===== src/rtl/step_debounce.sv =====
// Step push-button conditioner: sync, debounce FSM, press/release strobes
// and a wrapping press counter, all on the free-running board clock.
module step_debounce #(
  parameter int DEB_CYCLES = 100000,
  parameter int CNT_W      = 17
) (
  input  logic       or_CLK,
  input  logic       Reset,
  input  logic       PB,
  input  logic       Clr,
  output logic       PB_state,
  output logic       PB_down,
  output logic       PB_up,
  output logic [7:0] step_cnt
);

  typedef enum logic [1:0] {
    IDLE,
    PRESS_WAIT,
    HELD,
    RELEASE_WAIT
  } state_t;

  localparam logic [CNT_W-1:0] LP_LAST = CNT_W'(DEB_CYCLES - 1);
  localparam logic [CNT_W-1:0] LP_ONE  = CNT_W'(1);

  logic             r_s1;
  logic             r_s2;
  state_t           r_state;
  state_t           w_state_n;
  logic [CNT_W-1:0] r_cnt;
  logic [CNT_W-1:0] w_cnt_n;
  logic             w_sync;
  logic             w_last;
  logic             w_press;
  logic             w_release;
  logic             r_pb_state;
  logic             r_pb_down;
  logic             r_pb_up;
  logic [7:0]       r_step_cnt;

  assign w_sync = r_s2;
  assign w_last = (r_cnt == LP_LAST);

  always_ff @(posedge or_CLK or negedge Reset) begin
    if (!Reset) begin
      r_s1 <= 1'b0;
      r_s2 <= 1'b0;
    end else begin
      r_s1 <= PB;
      r_s2 <= r_s1;
    end
  end

  // cnt falls back to 0 on any state change, so each wait starts fresh
  always_comb begin
    w_state_n = r_state;
    w_cnt_n   = '0;
    w_press   = 1'b0;
    w_release = 1'b0;
    unique case (r_state)
      IDLE: begin
        if (w_sync) w_state_n = PRESS_WAIT;
      end
      PRESS_WAIT: begin
        if (!w_sync) begin
          w_state_n = IDLE;
        end else if (w_last) begin
          w_state_n = HELD;
          w_press   = 1'b1;
        end else begin
          w_cnt_n = r_cnt + LP_ONE;
        end
      end
      HELD: begin
        if (!w_sync) w_state_n = RELEASE_WAIT;
      end
      RELEASE_WAIT: begin
        if (w_sync) begin
          w_state_n = HELD;
        end else if (w_last) begin
          w_state_n = IDLE;
          w_release = 1'b1;
        end else begin
          w_cnt_n = r_cnt + LP_ONE;
        end
      end
      default: w_state_n = IDLE;
    endcase
  end

  always_ff @(posedge or_CLK or negedge Reset) begin
    if (!Reset) begin
      r_state <= IDLE;
      r_cnt   <= '0;
    end else begin
      r_state <= w_state_n;
      r_cnt   <= w_cnt_n;
    end
  end

  always_ff @(posedge or_CLK or negedge Reset) begin
    if (!Reset) begin
      r_pb_state <= 1'b0;
      r_pb_down  <= 1'b0;
      r_pb_up    <= 1'b0;
      r_step_cnt <= 8'd0;
    end else begin
      r_pb_down <= w_press;
      r_pb_up   <= w_release;
      if (w_press) begin
        r_pb_state <= 1'b1;
      end else if (w_release) begin
        r_pb_state <= 1'b0;
      end
      // clear has priority over a coincident press
      if (Clr) begin
        r_step_cnt <= 8'd0;
      end else if (w_press) begin
        r_step_cnt <= r_step_cnt + 8'd1;
      end
    end
  end

  assign PB_state = r_pb_state;
  assign PB_down  = r_pb_down;
  assign PB_up    = r_pb_up;
  assign step_cnt = r_step_cnt;

endmodule


===== config.mk =====
export PLATFORM = ihp-sg13g2
export DESIGN_NAME = step_debounce
export DESIGN_NICKNAME = d
export VERILOG_FILES = /design/src/rtl/step_debounce.sv
export SDC_FILE = /design/constraint.sdc
export NUM_CORES = 1
export LEC_CHECK = 0
export BUFFER_PORTS_ARGS = -buffer_cell sg13g2_buf_2
export CORE_MARGIN = 20
export CORE_UTILIZATION = 30
export CTS_CLUSTER_SIZE = 6
export DETAILED_ROUTE_END_ITERATION = 8
export GPL_ROUTABILITY_DRIVEN = 0
export PLACE_DENSITY = 0.52
export SLEW_MARGIN = 20
export SYNTH_ARGS = -nofsm -noshare
export SYNTH_HDL_FRONTEND = slang
export SYNTH_SLANG_ARGS = --single-unit

===== constraint.sdc =====
create_clock -name or_CLK -period 1.4 [get_ports or_CLK]
set_input_delay 0.28 -clock or_CLK [delete_from_list [all_inputs] [get_ports or_CLK]]
set_output_delay 0.28 -clock or_CLK [all_outputs]
set_load 0.01 [all_outputs]

==> impl_metrics.yaml, run 1 <==
power:
  clockPowerShare_pct: 25.8
  p_sw_share_pct: 13.9
  power_uw: 1720
  powerDensity_mw_per_mm2: 537
  sequentialPowerShare_pct: 72.1
  ir_drop_v: 0.00602
  power_leakage_uw: 0.387
  p_int_uw: 1480
  p_comb_share_pct: 2.1
  switchingPower_uw: 240
timing:
  hold_violations: 0
  tns_ns: 0
  fanout_violations: 0
  worst_pin_slew_ns: 0.316
  min_period_ns: 1.31
  slew_violations: 0
  setup_viol_count_final: 0
  rsz0062_at_grt: "false"
  fin_skew_ns: 0.00395
  slew_headroom_pct: 87.4
  finalCritPeriodShare_pct: 93.7
  fmaxAchievable_ghz: 0.762
yosys:
  yosysTopAreaCell: "dfrbpq_1"
  seq_area_frac_synth_pct: 54.3
  synth.most_common_cell: "dfrbpq_1"
  syn_area_sq_mm: 0.00289
  synth_ff_type: "dfrbpq_1"
  synth_cells: 163
  synth_cell_types: 24
  synth.top_cells.by_count: "dfrbpq_1, nor2_1, nand2_1"
  synth.top_cell.area_share_pct: 54.3
  ys_warn_count: 1
  ys_ff_latch: 32
  avgSynthCellArea_sq_um: 17.7
  synth_area_leaders: "dfrbpq_1, nor2_1, mux2_1"
  synth_nets: 167
detailed_routing:
  detail_route.wl_per_cell_microns: 22.1
  via_per_inst: 5.92
  drt-pass1-iter-count: 4
  routed_wirelength_microns: 4350
  drt_iter0_markers: 31
  drtAntennaViolNets: 0
  drc: 0
  vias: 1167
floorplan:
  start_util_pct: 31.2
  die_x_microns: 138
  core_sq_mm: 0.00925
  io_pins: 15
  die_h_microns: 138
  die_area_sq_mm: 0.0191
  taps: 0
  row_count: 25
clock_tree:
  clock_sink_count: 32
  cts_buffer_depth: 2
  clock_latency_ns: 0.23
  clkTransAtPathRegs_ns: 0.04
  cts_buffers: 9
  cts_resized: 0
  cts_tree: "built"
  cts_root_buffer: "buf_4"
  htreeDepth: 3
layout:
  area_growth_pct: 11.2
  layout-drive-gt1-share_pct: 12.2
  antenna_cells: 0
  nets: 203
critical_path:
  endpoint_kind: "register"
  worstPathRequired_ns: 1.52
  worst_path_max_delay_cell: "dfrbpq_1"
  crit_type: "register to register"
  r2r_setup_slack_ns: 0.09
  crit_family: "simple AND/OR/NAND/NOR gates"
  cp.arrival_ns: 1.43
  worstPathCellList: "and4_2, nand4_1, buf_1, nor4_1, mux2_1"
  crit_buf_inv: 1
  cp_max_fo: 6
  critical-path-max-stage-delay_ns: 0.24
  startpoint_type: "register"
global_routing:
  grt_max_degree: 9
  grt_overflow: 0
  grt_use_total_pct: 3.42
  grt_pass1_wl_microns: 7080
  antenna_found_initial: 0
  grt_pass1_vias: 1178
placement:
  io_buffers: 14
  dp_hpwl_microns: 3220
min_path:
  worstHoldPathType: "input pin to register"
run:
  drv_cap: 0
run_status:
  outcome: "completed"
-- routing by layer --
metal   up-vias  global-route usage (%)  wire [microns]
Metal5        -                       0               6
Metal4        2                       0              14
Metal3        6                    5.91            2060
Metal2      504                    8.01            2260
Metal1      655                       -               -
-- worst reg2reg max path: stages (launching register included) --
cell      delay (ns)
dfrbpq_1        0.24
and4_2          0.24
nand4_1         0.17
buf_1           0.16
nor4_1          0.20
mux2_1          0.20
-- state kept, by name, summed over array words and instances (netlist names) --
register and count:
r_s2 1, PB_state 1, r_s1 1, r_state 2, PB_down 1, r_cnt 17
PB_up 1, step_cnt 8
-- power groups by stage --
stage          logic, uW  clock network [uW]  registers (uW)
2_1_floorplan       13.4                   0            1260
3_3_place_gp        37.4                   0            1260
3_5_place_dp        37.5                   0            1260
4_1_cts             37.7                 460            1240
5_1_grt             42.0                 498            1240
6_report            36.4                 445            1240
-- layout make-up --
type	instances	area, sq um
Fill cell	604	6040
Clock buffer	9	131
Sequential cell	32	1570
Multi-Input combinational cell	117	1220
Timing Repair Buffer	31	250
Inverter	8	43.5
-- logic make-up after synthesis --
group	share of synthesized area [%]
AOI/OAI and AO/OA	2.45
muxes	5.65
and+or+nand+nor	26.6
buffers and inverters	3.52
DFF	54.3
xor gates and xnor gates	7.54
-- cell usage in the layout (no fill, tap or decap) --
cell	n
a21o_1	2
a21oi_1	4
and2_1	2
and4_1	1
and4_2	1
buf_1	17
buf_2	14
buf_4	9
dfrbpq_1	32
inv_1	8
mux2_1	9
nand2_1	11
nand2b_1	2
nand3_1	8
nand4_1	7
nor2_1	26
nor2b_1	9
nor3_1	6
nor4_1	9
o21ai_1	1
or2_1	1
or3_1	2
or4_1	1
xnor2_1	9
xor2_1	6
-- per-stage QoR --
step | instance area (sq um) | utilization (%) | worst slack [ns] | hold slack [ns] | instances
floorplan | 2890 | - | 0.270 | 0.184 | 163
global placement | 3070 | 33.2 | 0.139 | 0.185 | 187
detailed placement | 3070 | 33.2 | 0.0747 | 0.184 | 187
CTS | 3200 | 34.6 | 0.0697 | 0.132 | 196
global route | 3210 | 34.7 | 0.00295 | 0.119 | 197
finish | 3210 | 34.7 | 0.0882 | 0.139 | 197
-- worst paths after layout --
check                                   end  startpoint  depth (start not counted)
worst max-delay path            step_cnt[2]    r_cnt[0]                          5
worst min-delay path                   r_s1          PB                          1
worst max register to register  step_cnt[2]    r_cnt[0]                          5
worst min register to register         r_s2        r_s1                          0
max in group asynchronous       step_cnt[0]       Reset                          2
min in group asynchronous          r_cnt[1]       Reset                          1
-- timing repair --
action	in CTS	in global routing
setup endpoints to repair	0	2
hold buffers	0	0
setup buffers	0	1
(Power assumes the default switching activity.)
==> run 2, diff against run 1 <==
--- a/config.mk
+++ b/config.mk
@@ -8,6 +8,7 @@
 export BUFFER_PORTS_ARGS = -buffer_cell sg13g2_buf_2
 export CORE_MARGIN = 20
 export CORE_UTILIZATION = 30
+export CTS_BUF_LIST = sg13g2_buf_8 sg13g2_buf_16
 export CTS_CLUSTER_SIZE = 6
 export DETAILED_ROUTE_END_ITERATION = 8
 export GPL_ROUTABILITY_DRIVEN = 0
==> impl_metrics.yaml, run 2 (synthesis results as in run 1) <==
clock_tree:
  cts_root_buffer: "buf_8"
  clock_latency_ns: 0.17
  cts_hold_buf: 0
  clkTransAtPathRegs_ns: 0.03
  cts_buffer_depth: 2
  cts_resized: 0
  cts_tree: "built"
  clock_sink_count: 32
  cts_buffers: 9
  htreeDepth: 3
global_routing:
  metal4_usage_pct: 0
  antenna_found_initial: 0
  grt_overflow: 0
  grt_use_total_pct: 3.46
  grt_max_degree: 9
  grt_pass1_wl_microns: 7100
  busiest_layer: "Metal2"
  use_metal3_pct: 6.13
  grtUsagemetal2_pct: 7.91
  grt_pass1_vias: 1182
timing:
  fin_skew_ns: 0.00306
  hold_violations: 0
  slew_violations: 0
  setup_viol_count_final: 0
  min_period_ns: 1.31
  fmaxAchievable_ghz: 0.761
  fanout_violations: 0
  worst_pin_slew_ns: 0.309
  finalCritPeriodShare_pct: 93.9
  tns_ns: 0
  slew_headroom_pct: 87.7
  rsz0062_at_grt: "false"
layout:
  seq_area_sq_mm: 0.00157
  final_cell_mix: "dfrbpq_1, nor2_1, buf_1"
  fin_cells: 197
  layout_commonest_cell: "dfrbpq_1"
  nets: 203
  multiInputGateArea_sq_mm: 0.00122
  largest_register: "r_cnt"
  fillers: 596
  layout-drive-gt1-share_pct: 12.2
  largest_reg_flops: 17
  antenna_cells: 0
  area_growth_pct: 14.0
floorplan:
  die_x_microns: 138
  start_util_pct: 31.2
  die_h_microns: 138
  row_count: 25
  core_sq_mm: 0.00925
  io_pins: 15
  die_area_sq_mm: 0.0191
  taps: 0
placement:
  dp_hpwl_microns: 3220
  dp_cells: 187
  io_buffers: 14
power:
  ir_drop_v: 0.00633
  clockPowerShare_pct: 35.9
  p_comb_share_pct: 1.8
  sequentialPowerShare_pct: 62.3
  p_sw_share_pct: 14.0
  powerDensity_mw_per_mm2: 609
  switchingPower_uw: 280
  p_int_uw: 1720
  power_leakage_uw: 0.385
critical_path:
  worstPathCellList: "and4_2, nand4_1, buf_1, nor4_1, mux2_1"
  startpoint_type: "register"
  worstPathRequired_ns: 1.45
  critical-path-max-stage-delay_ns: 0.24
  cp_max_fo: 6
  cp.arrival_ns: 1.37
  crit_type: "register to register"
  rr_endpoint: "step_cnt[2]"
  r2r-start: "r_cnt[0]"
  reg2reg_depth: 5
  r2r_setup_slack_ns: 0.09
  endpoint_kind: "register"
  worst_path_max_delay_cell: "and4_2"
detailed_routing:
  routed_wirelength_microns: 4350
  detail_route.wl_per_cell_microns: 22.1
  drc: 0
  via_per_inst: 5.88
  drt-pass1-iter-count: 4
  drtAntennaViolNets: 0
  drt_iter0_markers: 39
  vias: 1158
min_path:
  worstHoldPathType: "register to register"
  hold_end: "r_s2"
  worstHoldStart: "r_s1"
  hold_depth: 0
run_status:
  outcome: "completed"
run:
  drv_cap: 0
[run 2: layout make-up]
type	instances	share of cell area, %
Timing Repair Buffer	31	7.60
Inverter	8	1.32
Sequential cell	32	47.6
Clock buffer	9	6.45
Multi-Input combinational cell	117	37.0
[run 2: how the worst max path moves through the flow]
stage	startpoint	endpoint	slack, ns	cells after the start
2_1_floorplan	r_cnt[0]	step_cnt[7]	0.27	5
3_3_place_gp	r_cnt[0]	step_cnt[2]	0.14	5
3_5_place_dp	r_cnt[0]	step_cnt[2]	0.07	5
4_1_cts	r_cnt[0]	step_cnt[2]	0.07	5
5_1_grt	r_cnt[0]	step_cnt[2]	0.002	5
6_report	r_cnt[0]	step_cnt[2]	0.09	5
[run 2: routing by layer]
layer   vias to the layer above  routed length, microns  part of all wire [%]
Metal5                        -                       6                  0.14
Metal4                        2                      27                  0.62
Metal3                        6                    2070                    48
Metal2                      496                    2240                    51
Metal1                      654                       -                     -
[run 2: what timing repair did]
action                     CTS  global route
hold endpoints to repair     0             0
setup endpoints to repair    0             2
setup buffers                0             1
[run 2: power groups by stage]
stage / sequential [uW] / clock [uW] / combinational, uW
6_report: 1250 / 720 / 36.6
5_1_grt: 1250 / 775 / 42.0
4_1_cts: 1250 / 736 / 37.7
3_5_place_dp: 1260 / 0 / 37.5
3_3_place_gp: 1260 / 0 / 37.4
2_1_floorplan: 1260 / 0 / 13.4
[run 2: critical path, delay by kind of cell (launching register included)]
| kind | cells | cell delay [ns] |
|---|---|---|
| multiplexers | 1 | 0.20 |
| AND/OR/NAND/NOR | 3 | 0.61 |
| flip-flops | 1 | 0.23 |
| buffers and inverters | 1 | 0.16 |
[run 2: stage by stage]
step	area (sq um)	hold slack [ns]	utilization, %	total power (uW)	worst slack [ns]
2_1_floorplan	2890	0.184	-	1270	0.270
6_report	3290	0.190	35.6	2000	0.0860
3_5_place_dp	3070	0.184	33.2	1290	0.0747
5_1_grt	3290	0.185	35.6	2060	0.00243
3_3_place_gp	3070	0.185	33.2	1290	0.139
4_1_cts	3290	0.188	35.5	2020	0.0737
==> run 3, diff against run 2 <==
--- a/config.mk
+++ b/config.mk
@@ -12,7 +12,7 @@
 export CTS_CLUSTER_SIZE = 6
 export DETAILED_ROUTE_END_ITERATION = 8
 export GPL_ROUTABILITY_DRIVEN = 0
-export PLACE_DENSITY = 0.52
+export PLACE_DENSITY_LB_ADDON = 0.05
 export SLEW_MARGIN = 20
 export SYNTH_ARGS = -nofsm -noshare
 export SYNTH_HDL_FRONTEND = slang
==> impl_metrics.yaml, run 3 (synthesis results as in run 1) <==
timing:
  fanout_violations: 0
  tns_ns: 0
  fin_skew_ns: 0.00160
  slew_violations: 0
  rsz0062_at_grt: "false"
  finalCritPeriodShare_pct: 91.2
  min_period_ns: 1.28
  hold_violations: 0
  holdWs_ns: 0.193
  fmaxAchievable_ghz: 0.783
  worst_pin_slew_ns: 0.245
  slew_headroom_pct: 90.2
  setup_viol_count_final: 0
floorplan:
  row_count: 25
  die_x_microns: 138
  die_area_sq_mm: 0.0191
  die_h_microns: 138
  taps: 0
  start_util_pct: 31.2
  core_sq_mm: 0.00925
  io_pins: 15
detailed_routing:
  drt_iter0_markers: 38
  drtAntennaViolNets: 0
  vias: 1197
  drc: 0
  routed_wirelength_microns: 4470
  via_per_inst: 6.05
  detail_route.wl_per_cell_microns: 22.6
  drt-pass1-iter-count: 4
critical_path:
  cp.arrival_ns: 1.32
  crit_buf_inv: 1
  worstPathCellList: "and4_2, nand4_1, buf_2, nor4_1, mux2_1"
  worstPathRequired_ns: 1.45
  r2r-start: "r_cnt[2]"
  startpoint_type: "register"
  critPathLaunch: "r_cnt[2]"
  crit_type: "register to register"
  cp_max_fo: 8
  endpoint_kind: "register"
  crit_family: "simple AND/OR/NAND/NOR gates"
  worst_path_max_delay_cell: "and4_2"
  critical-path-max-stage-delay_ns: 0.24
run:
  drv_cap: 0
layout:
  largest_register: "r_cnt"
  seq_area_sq_mm: 0.00157
  layout_commonest_cell: "dfrbpq_1"
  largest_reg_flops: 17
  nets: 204
  multiInputGateArea_sq_mm: 0.00122
  final_util_pct: 35.7
  finish.instance_area_sq_mm: 0.00330
  layout-drive-gt1-share_pct: 12.6
  fillers: 590
  final_cell_mix: "dfrbpq_1, nor2_1, buf_1"
  antenna_cells: 0
  area_growth_pct: 14.3
power:
  sequentialPowerShare_pct: 62.5
  p_comb_share_pct: 1.9
  power_leakage_uw: 0.387
  ir_drop_v: 0.00958
  switchingPower_uw: 270
  p_int_uw: 1720
  clockPowerShare_pct: 35.6
  p_sw_share_pct: 13.6
  powerDensity_mw_per_mm2: 604
global_routing:
  grt_use_total_pct: 3.59
  grt_overflow: 0
  grt_pass1_vias: 1259
  grt_max_degree: 9
  busiest_layer: "Metal2"
  use_metal3_pct: 6.46
  grtUsagemetal2_pct: 8.05
  grt_pass1_wl_microns: 7430
  metal4_usage_pct: 0
  antenna_found_initial: 0
clock_tree:
  clkTransAtPathRegs_ns: 0.02
  cts_buffer_depth: 2
  clock_sink_count: 32
  post-cts-setup-buffers: 0
  cts_buffers: 9
  cts_hold_buf: 0
  htreeDepth: 3
  clock_latency_ns: 0.17
  cts_root_buffer: "buf_8"
  cts_resized: 0
  cts_tree: "built"
min_path:
  worstHoldPathType: "register to register"
  worstHoldStart: "r_s1"
placement:
  dpl_cell_area_sq_mm: 0.00309
  io_buffers: 14
  dp_hpwl_microns: 3430
run_status:
  outcome: "completed"
-- run 3: cell type report --
cell class | count | share of cell area (%)
sequential | 32 | 47.5
multi-input combinational | 117 | 36.9
inverter | 8 | 1.32
clock buffer | 9 | 6.43
timing repair buffer | 32 | 7.86
-- run 3: worst register-to-register path, stage by stage, from the launching register on --
cell      delay, ns
dfrbpq_1       0.21
and4_2         0.24
nand4_1        0.15
buf_2          0.15
nor4_1         0.21
mux2_1         0.20
-- run 3: layer usage --
layer   routed length, microns  vias to the layer above
Metal5                       0                        -
Metal3                    2150                        8
Metal4                      36                        0
Metal2                    2280                      534
Metal1                       -                      655
-- run 3: through the flow --
step	setup WS, ns	cells	total power (uW)
finish	0.124	198	1990
global placement	0.150	189	1290
floorplan	0.270	163	1270
detailed placement	0.116	189	1300
CTS	0.106	198	2020
global route	0.0474	198	2050
-- run 3: path summary, 6_finish.rpt --
path / slack (ns) / cells after the start / end
hold reg to reg: 0.19 / 0 / r_s2
setup reg to reg: 0.12 / 5 / step_cnt[3]
hold / removal: 0.19 / 0 / r_s2
min in group asynchronous: 0.34 / 1 / PB_up
max in group asynchronous: 0.75 / 2 / step_cnt[6]
setup / recovery: 0.12 / 5 / step_cnt[3]
-- run 3: power groups by stage --
stage / sequential [uW] / combinational [uW] / clock (uW)
after floorplan: 1260 / 13.4 / 0
after global routing: 1250 / 43.0 / 761
final: 1250 / 37.4 / 710
after global placement: 1260 / 37.7 / 0
after CTS: 1250 / 39.0 / 730
after detailed placement: 1260 / 38.8 / 0
